===== config.mk =====
export PLATFORM = asap7
export DESIGN_NAME = ap_fifo_elastic_stage
export DESIGN_NICKNAME = d
export VERILOG_FILES = /design/src/rtl/ap_fifo_elastic_stage.sv
export SDC_FILE = /design/constraint.sdc
export NUM_CORES = 1
export LEC_CHECK = 0
export ABC_CLOCK_PERIOD_IN_PS = 495
export BUFFER_PORTS_ARGS = -buffer_cell BUFx2_ASAP7_75t_R
export CAP_MARGIN = 15
export CORE_MARGIN = 1
export CORE_UTILIZATION = 25
export CORNER = WC
export DETAILED_ROUTE_END_ITERATION = 7
export SLEW_MARGIN = 20
export SYNTH_ARGS = -nofsm -noshare
export SYNTH_HDL_FRONTEND = slang
export SYNTH_SLANG_ARGS = --single-unit

===== constraint.sdc =====
# times in ps, capacitances in fF
create_clock -name ap_clk -period 495 [get_ports ap_clk]
set_input_delay 74.25 -clock ap_clk [delete_from_list [all_inputs] [get_ports ap_clk]]
set_output_delay 74.25 -clock ap_clk [all_outputs]
set_load 5 [all_outputs]

===== src/rtl/ap_fifo_elastic_stage.sv =====
// Elastic FIFO stage between an upstream FWFT source and a downstream write port.
// It also keeps a running beat count and an XOR checksum of everything forwarded.
module ap_fifo_elastic_stage #(
  parameter int unsigned DATA_W = 128,
  parameter int unsigned DEPTH  = 4,
  parameter int unsigned CNT_W  = 32
) (
  input  logic                     ap_clk,
  input  logic                     ap_rst_n,
  input  logic [DATA_W-1:0]        in_dout,
  input  logic                     in_empty_n,
  output logic                     in_read,
  output logic [DATA_W-1:0]        out_din,
  input  logic                     out_full_n,
  output logic                     out_write,
  input  logic                     en,
  input  logic                     cnt_clr,
  output logic [$clog2(DEPTH):0]   level,
  output logic [CNT_W-1:0]         beat_cnt,
  output logic [DATA_W-1:0]        chk
);

  localparam int unsigned PtrW = $clog2(DEPTH);
  localparam int unsigned LvlW = $clog2(DEPTH) + 1;

  logic [1:0]        rst_sync_q;
  logic              run;
  logic [PtrW-1:0]   wr_ptr_q, rd_ptr_q;
  logic [LvlW-1:0]   level_q, level_d;
  logic [DATA_W-1:0] mem_q [DEPTH];
  logic [CNT_W-1:0]  beat_cnt_q, beat_cnt_d;
  logic [DATA_W-1:0] chk_q, chk_d;
  logic              push, pop;

  // Assertion is immediate; release takes two edges so no read lands near the reset edge.
  always_ff @(posedge ap_clk or negedge ap_rst_n) begin
    if (!ap_rst_n) begin
      rst_sync_q <= '0;
    end else begin
      rst_sync_q <= {rst_sync_q[0], 1'b1};
    end
  end

  assign run = rst_sync_q[1];

  always_comb begin
    pop  = run & (level_q != '0) & out_full_n;
    push = run & in_empty_n & en & ((level_q != LvlW'(DEPTH)) | pop);
  end

  assign in_read   = push;
  assign out_write = pop;
  assign out_din   = mem_q[rd_ptr_q];
  assign level     = level_q;
  assign beat_cnt  = beat_cnt_q;
  assign chk       = chk_q;

  always_comb begin
    level_d = level_q;
    unique case ({push, pop})
      2'b10:   level_d = level_q + LvlW'(1);
      2'b01:   level_d = level_q - LvlW'(1);
      default: level_d = level_q;
    endcase
  end

  // Clear wins over a same-cycle increment.
  always_comb begin
    beat_cnt_d = beat_cnt_q;
    chk_d      = chk_q;
    if (cnt_clr) begin
      beat_cnt_d = '0;
      chk_d      = '0;
    end else if (pop) begin
      beat_cnt_d = beat_cnt_q + CNT_W'(1);
      chk_d      = chk_q ^ out_din;
    end
  end

  always_ff @(posedge ap_clk or negedge ap_rst_n) begin
    if (!ap_rst_n) begin
      wr_ptr_q   <= '0;
      rd_ptr_q   <= '0;
      level_q    <= '0;
      beat_cnt_q <= '0;
      chk_q      <= '0;
    end else begin
      if (push) wr_ptr_q <= wr_ptr_q + PtrW'(1);
      if (pop)  rd_ptr_q <= rd_ptr_q + PtrW'(1);
      level_q    <= level_d;
      beat_cnt_q <= beat_cnt_d;
      chk_q      <= chk_d;
    end
  end

  // Storage needs no reset: the level count alone decides what is valid.
  always_ff @(posedge ap_clk) begin
    if (push) mem_q[wr_ptr_q] <= in_dout;
  end

endmodule


=== After elaboration in Yosys (flattened, before gate mapping) ===
Memories as Yosys holds them, arrays and structs flattened.
Index checks and enable logic that the tools add are counted.
Widths: inputs -> output; s select.

* Register bits: 169
* Output and inout bits: 293
* Logic and storage cells: 32
* Bits in writable memories: 512
* Memories kept: 1

{| class="wikitable"
|+ Memory list
! name !! words !! bits a word !! rd ports !! clocked after Yosys merged registers in !! write ports !! line !! RTL
|-
| mem_q || 4 || 128 || 1 || 0 || 1 || 30 || <nowiki>logic [DATA_W-1:0] mem_q [DEPTH];</nowiki>
|}

* Muxes and demuxes: 7
* Reduce and logical (&&, ||, !) cells: 3
* Eq/ne operators: 3
* Bitwise operators: 7
* $add $sub $neg: 5

{| class="wikitable"
|+ Operators with widths
! kind !! count
|-
| $mux 128 || 2
|-
| $xor 128x128->128 || 1
|-
| $mux 32 || 2
|-
| $add 32x1->32 const B || 1
|-
| $pmux 3 s2 || 1
|-
| $and 1x1->1 || 5
|-
| $add 2x1->2 const B || 2
|-
| $reduce_bool 2->1 || 2
|-
| $add 3x1->3 const B || 1
|-
| $ne 3x3->1 const B || 1
|-
| $reduce_bool 3->1 || 1
|-
| $sub 3x1->3 const B || 1
|-
| $eq 2x1->1 const B || 1
|-
| $eq 2x2->1 const B || 1
|-
| $mux 1 || 2
|-
| $or 1x1->1 || 1
|}

=== Longest topological paths before layout ===
Gate-level depths: netlist (run 1).

* Word-level depth: 7
* Mapped depth: 9
* Gate-level depth less buffers: 6

=== Worst setup path after synthesis (run 1) ===
Ideal clock, no wire load.

* Kind: reg2reg
* From: reg beat_cnt_q[6], in the netlist beat_cnt[6]
* To: reg beat_cnt_q[23], in the netlist beat_cnt[23]
* Setup time: 33.4 ps
* Data arrival time: 437.9 ps
* Path buffers: 0
* Period minus slack after synthesis: 471.3 ps
* Path slack: 23.7 ps
* Stages on the path, launching flop included: 6
* Cell sequence: DFFASRHQNx1 OR5x1 OR5x2 OR4x1 XNOR2x1 AND2x4

* Word-level cells in the longest chain between the ends: 3

{| class="wikitable"
|+ RTL lines
! element !! line !! RTL
|-
| from (decl) || 31 || <nowiki>logic [CNT_W-1:0] beat_cnt_q, beat_cnt_d;</nowiki>
|-
| from (signal assigned) || 91 || <nowiki>beat_cnt_q <= beat_cnt_d;</nowiki>
|-
| $add 32x1->32 || 75 || <nowiki>beat_cnt_d = beat_cnt_q + CNT_W'(1);</nowiki>
|-
| $mux 32 || 74 || <nowiki>end else if (pop) begin</nowiki>
|-
| $mux 32 || 71 || <nowiki>if (cnt_clr) begin</nowiki>
|}

No other way between the ends. The select of a mux whose other input is x is not followed.
A chain may end at the register's enable or synchronous reset.

=== Final worst setup path (run 1) ===
* From: reg rd_ptr_q[0]
* To: out out_din[84]

* Word-level cells in the longest chain between the ends: 1

{| class="wikitable"
|+ RTL lines
! element !! line !! RTL
|-
| from (decl) || 28 || <nowiki>logic [PtrW-1:0] wr_ptr_q, rd_ptr_q;</nowiki>
|-
| from (signal assigned) || 89 || <nowiki>if (pop) rd_ptr_q <= rd_ptr_q + PtrW'(1);</nowiki>
|-
| $mem_v2 4x128 || n/a ||
|-
| to (decl) || 13 || <nowiki>output logic [DATA_W-1:0] out_din,</nowiki>
|}

No other way between the ends.

==> results.md, run 1 <==
- The layout cell share with drive strength beyond 1 is 0.318.
- Once detail routing completed, the nets flagged for antenna violations numbered 0.
- The critical path is of the register to output pin type.
- The shortest clock period the worst path allows after layout is about 590 ps.
- The number of endpoints with negative hold slack in the final report is 0.
- The post-layout worst setup margin is -97.5 ps.
- The top flip-flop cell by instance count after synthesis is DFFHQNx1_ASAP7_75t_R.
- The count of port buffers added during placement is ~430.
- The pin slew with the least headroom to its limit is 185 ps.
- Using the TritonRoute via totals, the vias-per-cell ratio works out to a little under 7.
- In this run the power spent charging and discharging nets is just over 3 mW.
- After synthesis the cells add up to roughly 470 sq um.
- The most common cell type on the critical path is BUFx12f_ASAP7_75t_R.
- The placed standard-cell area is 508 sq um.
- The clock sink count is roughly 680.
- The checks that failed: setup timing.
- Setup repair after global routing could not meet its margin everywhere.
- The reported leakage power is ~6900 nW.
- Wire segments on M3 add up to around 5900 um in the final route.
- Counting instances in the post-synthesis netlist gives the leading cell types as 772 x AO21x1_ASAP7_75t_R, 641 x NOR2x1_ASAP7_75t_R, 512 x DFFHQNx1_ASAP7_75t_R.
- The period utilization is 1.20.
- The worst setup path is launched from a register.
- Of all nets on the critical path, the largest fanout is 6.
- The placed cell count is 4509.
- For this run, the number of Yosys warnings is 1.
- The overall die width is around 45 um.
- The data required time at the worst endpoint is 421 ps.
- The wire length on M4 is ~950 um.
- The post-synthesis compound-gate area fraction came to 0.239.
- The worst pin sits at a relative slew slack of 0.423.
- The classification of the worst-slack hold path is input pin to register.
- Prior to clock tree synthesis, the placed netlist has a worst setup slack of between 4 and 5 ps.
- Entering global routing, the biggest net connects a little over 40 pins.
- The maximum count of clock buffers along a single path is 3.
- Of the total synthesized cell area, the portion taken by XOR and XNOR cells is 0.00922.
- The delay of the slowest cell on the worst path is just under 100 ps.
- The finished cells cover roughly 580 sq um.
- The area growth from synthesis to final layout is 23.2%.
- The net count of the finished layout is between 4000 and 5000.
- The internal portion of the total power is between 5 and 6 mW.
- By instance count, the leading cell after synthesis is AO21x1_ASAP7_75t_R.
- The routed via count is 33500.
- The iteration-0 DRC count of the detailed router is roughly 700.
- The share of total power dissipated in sequential elements is 0.319.
- Walking the worst path, the cells encountered are BUFx6f -> BUFx12f -> BUFx12f -> BUFx4f -> OA211x2 -> AO21x1 -> BUFx3.
- Based on the critical path, the design can be clocked at up to around 1700 MHz.
- Grouping stages by cell kind, the critical path spends the most delay in buffers and inverters.
- The effective utilization at floorplan is 0.251.
- Counting flops and latches in the post-synthesis netlist gives 681.
- The clock tree synthesis step divided the H-tree into 2 levels.
- The final-layout worst hold slack is 16.8 ps.
- Summed over all layers, the global routing overflow is 0.
- The core area is 1870 sq um.
- The length of the first detailed-routing pass in iterations is 4.
- The first global-routing pass estimated approximately 18000 um of wire.
- Summed over all layers, the routed wires come to ~12000 um.
- The share of total power dissipated in combinational logic is 0.525.
- For this design the top-level I/O count stands at around 430.
- The kind of end point of the critical path is an output pin.
- The via count of the first global-routing pass is about 30000.
- The simple-gate portion of the synthesized area is 0.190.
- The worst-skew pair later-pin latency is about 120 ps.
- The overall fraction of global-route tracks in use is 0.0676.
- The share of synthesized area in the top cell type comes to 0.318.
- The count of pins over their slew limit came to 0.
- The most area-hungry cell type in the Yosys netlist is DFFHQNx1_ASAP7_75t_R.
- The post-synthesis async set-or-reset flop share is 0.248.
- The fraction of power spent switching nets is 0.361.
- The ratio of total power to cell area is 14600 nW/um^2.
- TritonCTS built the clock tree.
- The repair_antennas step left the layout with diodes totalling 0.
- By area, the combinational part of the netlist is dominated by compound AO/OA/AOI/OAI gates.
- The die height is ~45 um.
- CTS placed an instance of BUFx16f_ASAP7_75t_R at the clock tree root.
- The signal arrival time at the worst endpoint is 518 ps.
- The tool flagged a number of max-cap violations equal to 0.
- The number of distinct library cells after synthesis is 32.
- Dividing the synthesized area by the synthesized cell count gives 0.127 sq um.
- In the synthesized netlist, the number of instances is approximately 3700.
- In this run, CTS created clock tree buffers numbering 42.
- The sequential share of the synthesized area is 0.454.
- On the critical path, the stage with the largest delay is an instance of DFFASRHQNx1_ASAP7_75t_R.
- The die area is approximately 2100 sq um.
- The highest ir drop seen on vdd is 0.00996 V.
- After synthesis, the cell types taking the most area are DFFHQNx1_ASAP7_75t_R 32%, AO21x1_ASAP7_75t_R 14%, DFFASRHQNx1_ASAP7_75t_R 14%, NOR2x1_ASAP7_75t_R 12%, BUFx2_ASAP7_75t_R 4.3%.
- The HPWL reported at the end of detailed placement is roughly 8000 um.
- The total negative slack for setup checks is -10513 ps.
- In the routed design, unresolved DRC markers number 0.
- The number of buffers and inverters on the critical path is 5.
- The flow ran to the end, but the final reports show violations.
- The arithmetic-cell share of the synthesized area counting full adders, half adders and majority gates is 0.
- The maximum clock skew at final layout is approximately 13 ps.
- Clock-pin slew was measured on the worst setup and hold paths at 22 ps.
- Setup violations remaining at the end of the flow were counted as around 130.
- After detailed routing, the wire length on M2 is 4910 um.
- The final instance count without filler cells is a little under 5000.
- The share of power burned in the clock network is 0.156.
- The average detailed-routed wire length per instance is about 2.5 um.
- The congestion estimate from routability-driven global placement came to 0.537.
- The placement row count is 160.
==> flip-flops by register name, summed over array words and instances (netlist names) <==
| register | count |
|---|---|
| beat_cnt | 32 |
| chk | 128 |
| level | 3 |
| mem_q | 512 |
| rd_ptr_q | 2 |
| rst_sync_q | 2 |
| wr_ptr_q | 2 |
==> final timing paths <==
path	start	endpoint	slack, ps	cells after the start
hold reg to reg	rst_sync_q[0]	rst_sync_q[1]	70	1
min in group asynchronous	ap_rst_n	chk[122]	25	3
hold / removal	in_dout[24]	mem_q[0][24]	17	3
setup / recovery	rd_ptr_q[0]	out_din[84]	-98	7
max in group asynchronous	ap_rst_n	chk[81]	289	4
setup reg to reg	rd_ptr_q[0]	chk[79]	-8	11
==> timing repair <==
| action | CTS | global route |
|---|---|---|
| gates resized for setup | 411 | 169 |
| endpoints found under the setup margin | 130 | 223 |
| cloned | 22 | 21 |
| endpoints found under the hold margin | 562 | 0 |
| setup buffers | 82 | 58 |
| hold buffers | 158 | 0 |
| pin swaps | 13 | 18 |
==> power by group through the flow <==
stage / combinational (mW) / sequential (mW) / clock (mW)
3_5_place_dp: 3.59 / 2.74 / 0
3_3_place_gp: 3.57 / 2.74 / 0
5_1_grt: 4.66 / 2.75 / 1.38
4_1_cts: 4.19 / 2.70 / 1.34
2_1_floorplan: 3.11 / 2.69 / 0
6_report: 4.44 / 2.71 / 1.32
==> kinds of logic (layout without fill, tap and decap cells) <==
group | after synthesis | in the layout
other cells | 1 | 170
flops | 681 | 681
xor+xnor | 26 | 26
buf+inv | 808 | 1471
compound gates | 1169 | 1169
simple gates | 1004 | 1004
==> worst register-to-register path, stage delays in order, from the launching register on <==
cell and delay (ps):
DFFASRHQNx1_ASAP7_75t_R 99, BUFx6f_ASAP7_75t_R 48, BUFx12f_ASAP7_75t_R 34, BUFx12f_ASAP7_75t_R 45, BUFx12f_ASAP7_75t_R 32, NAND2x1_ASAP7_75t_R 15
OA211x2_ASAP7_75t_R 41, AO21x1_ASAP7_75t_R 30, BUFx2_ASAP7_75t_R 30, BUFx2_ASAP7_75t_R 27, AND3x1_ASAP7_75t_R 37, OA21x2_ASAP7_75t_R 32
==> per-stage QoR <==
stage,power [mW],utilization
after floorplan,5.80,-
after global placement,6.31,0.272
after detailed placement,6.33,0.272
after CTS,8.24,0.303
after global routing,8.78,0.309
final,8.47,0.309
==> cell type report <==
| class | instances | area, sq um |
|---|---|---|
| Timing Repair Buffer | 963 | 94.3 |
| Multi-Input combinational cell | 2199 | 208 |
| Clock buffer | 62 | 23.1 |
| Sequential cell | 681 | 213 |
| Clock inverter | 16 | 1.53 |
| Tie cell | 170 | 7.44 |
| Fill cell | 8298 | 1290 |
| Inverter | 427 | 18.9 |
| Timing Repair inverter | 3 | 0.292 |
| Tap cell | 401 | 11.7 |
==> cell usage in the layout (no fill, tap or decap), drive strengths merged <==
cell / synthesis / final
AOI21: 129 / 129
OR4: 26 / 26
XNOR2: 26 / 26
OR2: 5 / 5
AND4: 4 / 4
AND3: 141 / 141
OAI21: 8 / 8
DFFHQN: 512 / 512
OA21: 128 / 128
AO21: 772 / 772
OR5: 11 / 11
TIEHI: 1 / 170
BUF: 381 / 1025
CKINVDC: 0 / 1
OA31: 1 / 1
OR3: 21 / 21
OA211: 130 / 130
INV: 427 / 445
NAND2: 131 / 131
AND2: 23 / 23
AO211: 1 / 1
NAND3: 1 / 1
NOR2: 641 / 641
DFFASRHQN: 169 / 169
==> per-layer routing <==
metal	vias to the layer above	share of wire	global-route usage
M4	324	0.078	0.0159
M1	13300	-	-
M3	1551	0.49	0.139
M2	18400	0.40	0.158
M5	0	0.033	0.0164
M6	0	0	0
M7	-	0	0
Power figures use the tool's default switching activity.
==> run 2: changes to the inputs <==
- CELL_PAD_IN_SITES_DETAIL_PLACEMENT: unset -> 1
- CELL_PAD_IN_SITES_GLOBAL_PLACEMENT: unset -> 1
- PLACE_DENSITY_LB_ADDON: unset -> 0.1
==> run 2 against run 1 <==
The flow still finishes with violations (setup timing); register-to-register slack worse by 5 ps; die area stayed put; power is 3.9% lower; largest cell class unchanged; highest routed layer unchanged.
==> results.md, run 2 (same netlist as run 1, synthesis figures left out) <==
- Run status: finished with violations (unchanged).
- Violated checks: setup timing (unchanged).
- The layout cell share with drive strength beyond 1 is 0.307 (was 0.318).
- The overall fraction of global-route tracks in use is 0.0718 (was 0.0676).
- The endpoint of the worst hold path is mem_q[0][69] (was mem_q[0][24]).
- The maximum count of clock buffers along a single path is 3 (unchanged).
- The routed via count is 32900 (was 33500).
- The top layer used by detailed routing is M5 (unchanged).
- The total of endpoints with negative setup slack in the final report was 153 (was 133).
- The ratio of total power to cell area is 14400 nW/um^2 (was 14600 nW/um^2).
- The core area is 1870 sq um (unchanged).
- The worst-skew pair later-pin latency is 124 ps (about the same).
- The number of flip-flops in the largest register is 512 (unchanged).
- The power consumption is 8.14 mW (was 8.47 mW).
- The launch instance of the worst min-delay path is in_dout[69] (was in_dout[24]).
- The wire length the detailed router placed on M2 is 5740 um (was 4910 um).
- The clock sink count is 681 (unchanged).
- The total internal power came to 5.16 mW (was 5.41 mW).
- The largest net degree at the start of global routing is 52 (was 41).
- The number of endpoints with negative hold slack in the final report is 0 (unchanged).
- The worst reg2reg path endpoint was chk[58] (was chk[79]).
- The shortest clock period the worst path allows after layout is 589 ps (was 593 ps).
- The share of power burned in the clock network is 0.166 (was 0.156).
- The kind of end point of the critical path was an output pin (unchanged).
- The sequential group share of total power is 0.331 (was 0.319).
- The data required time at the worst endpoint is 421 ps (about the same).
- The worst slack at placement is 11.0 ps (was 4.47 ps).
- The most common cell after layout, fill and taps aside is AO21x1_ASAP7_75t_R (unchanged).
- The maximum operating frequency is 1700 MHz (was 1690 MHz).
- The length in cells of the worst reg-to-reg path is 7 (was 11).
- The post-layout worst setup margin is -93.5 ps (was -97.5 ps).
- The placement row count was 160 (unchanged).
- The die height is 45.3 um (unchanged).
- The layout net count came to 4570 (was 4621).
- The placed standard-cell area is 508 sq um (about the same).
- The fraction of power spent switching nets is 0.365 (was 0.361).
- The area growth from synthesis to final layout was 20.7% (was 23.2%).
- The count of pins over their slew limit came to 0 (unchanged).
- The type of element launching the critical path is a register (unchanged).
- The buffer cell driving the clock tree root is BUFx16f_ASAP7_75t_R (unchanged).
- The via count of the first global-routing pass came to 30500 (was 30100).
- The clock-pin slew on the worst setup and hold paths is 21 ps (was 22 ps).
- The TritonCTS clock tree is built (unchanged).
- The launch point of the critical path is rd_ptr_q[0] (unchanged).
- The switching power is 2.97 mW (was 3.06 mW).
- The length of routed M3 wiring is 6000 um (was 5920 um).
- The hold-critical path depth came to 3 (unchanged).
- The register bank with the most flops is mem_q (unchanged).
- The wire length on M4 is 649 um (was 946 um).
- Commonest cells after routing, fill and taps aside: 709 x AO21x1_ASAP7_75t_R, 668 x BUFx2_ASAP7_75t_R, 641 x NOR2x1_ASAP7_75t_R (was 712 x AO21x1_ASAP7_75t_R, 641 x NOR2x1_ASAP7_75t_R, 619 x BUFx2_ASAP7_75t_R).
- The iteration-0 DRC count of the detailed router is 596 (was 698).
- The number of violations of the max-capacitance limit is 0 (unchanged).
- The effective utilization at floorplan is 0.251 (unchanged).
- The die area came to 2060 sq um (unchanged).
- The number of clock buffers inserted by TritonCTS is 46 (was 42).
- The final global-route overflow total is 0 (unchanged).
- The startpoint of the worst register-to-register path is level[0] (was rd_ptr_q[0]).
- The share of the core filled with cells is 0.303 (was 0.309).
- The period utilization came to 1.19 (was 1.20).
- The final standard cell area without fillers is 567 sq um (was 579 sq um).
- The path type of the worst setup path is register to output pin (unchanged).
- The highest ir drop seen on vdd is 0.00546 V (was 0.00996 V).
- The classification of the worst-slack hold path is input pin to register (unchanged).
- The via count normalized by instance count is 6.75 (was 6.82).
- The maximum clock skew at final layout came to 12.7 ps (was 12.8 ps).
- The total negative slack for setup checks is -10645 ps (was -10513 ps).
- The wire length of the first global-routing pass is 18500 um (was 17500 um).
- The length of the first detailed-routing pass in iterations is 4 (unchanged).
- The final antenna diode count was 0 (unchanged).
- The weighted congestion reported at the end of routability-driven placement is 0.536 (was 0.537).
- The total length of routed wires is 12800 um (was 12200 um).
- The average detailed-routed wire length per instance came to 2.62 um (was 2.47 um).
- The power share of the combinational group was 0.503 (was 0.525).
- The signal arrival time at the worst endpoint is 514 ps (was 518 ps).
- The count of port buffers added during placement is 426 (unchanged).
- The setup slack of the most critical reg-to-reg path is -13 ps (was -8 ps).
- The reported leakage power is 6700 nW (was 6950 nW).
- The pin slew with the least headroom to its limit came to 200 ps (was 185 ps).
- The number of levels in the clock H-tree is 2 (unchanged).
- The overall die width is 45.3 um (unchanged).
- The DRC violation count after routing is 0 (unchanged).
- The normalized max-slew margin is 0.375 (was 0.423).
- Unrepaired setup endpoints after global routing: true (unchanged).
- The HPWL reported at the end of detailed placement is 8920 um (was 8150 um).
- The post-route antenna net violation count is 0 (unchanged).
- The total I/O pin count is 427 (unchanged).
- The top fanout value on the critical path came to 8 (was 6).
run 2: cell types whose count changed in the layout (fill, tap and decap cells not counted), moves of 7 or more:
cell,change
BUFx3_ASAP7_75t_R,-55
BUFx2_ASAP7_75t_R,+49
BUFx12f_ASAP7_75t_R,-33
NAND2x1_ASAP7_75t_R,+20
NAND2x2_ASAP7_75t_R,-20
BUFx4f_ASAP7_75t_R,-11
BUFx10_ASAP7_75t_R,+7
run 2: power by group through the flow:
stage,registers [mW],logic (mW),clock network [mW]
final,2.70,4.10,1.35
after CTS,2.70,3.81,1.38
after floorplan,2.69,3.11,0
after detailed placement,2.74,3.64,0
after global placement,2.74,3.63,0
after global routing,2.74,4.33,1.42
run 2: cell type report:
class                   count  area [sq um]
repair inverters            1        0.0875
repair buffers            910          83.4
tie cells                 170          7.44
inverters                 427          18.9
fillers                 10100          1300
clock inverters            14          1.34
flip-flops and latches    681           213
multi-input cells        2199           207
well taps                 401          11.7
clock buffers              72          23.8
run 2: what timing repair did:
action | CTS | global route
pin swaps | 1 | 17
hold buffers | 201 | 0
setup buffers | 5 | 71
gates cloned | 3 | 5
endpoints found under the setup margin | 130 | 277
endpoints found under the hold margin | 559 | 0
run 2: critical path, stage by stage (launching register included):
cell and delay, ps:
DFFASRHQNx1_ASAP7_75t_R 98, BUFx10_ASAP7_75t_R 54, BUFx12f_ASAP7_75t_R 38, BUFx3_ASAP7_75t_R 37, NAND2x1_ASAP7_75t_R 14, OA211x2_ASAP7_75t_R 52, AO21x1_ASAP7_75t_R 47, BUFx3_ASAP7_75t_R 44
run 2: how the worst max path moves through the flow:
stage	endpoint	slack, ps
2_1_floorplan	beat_cnt[23]	24
3_3_place_gp	out_din[111]	11
3_5_place_dp	out_din[80]	11
4_1_cts	out_din[127]	-129
5_1_grt	out_din[99]	-123
6_report	out_din[71]	-94
run 2: metrics by stage:
step,hold WS [ps],std cells
after detailed placement,68.6,4505
final,18.1,4875
after CTS,0.137,4800
after global routing,4.45,4875
after global placement,67.9,4505
after floorplan,46.0,3858
run 2: metal layers:
metal / up-vias / track usage
M3: 970 / 0.142
M5: 0 / 0.0165
M4: 324 / 0.0171
M7: - / 0
M6: 0 / 0
M1: 13200 / -
M2: 18400 / 0.176
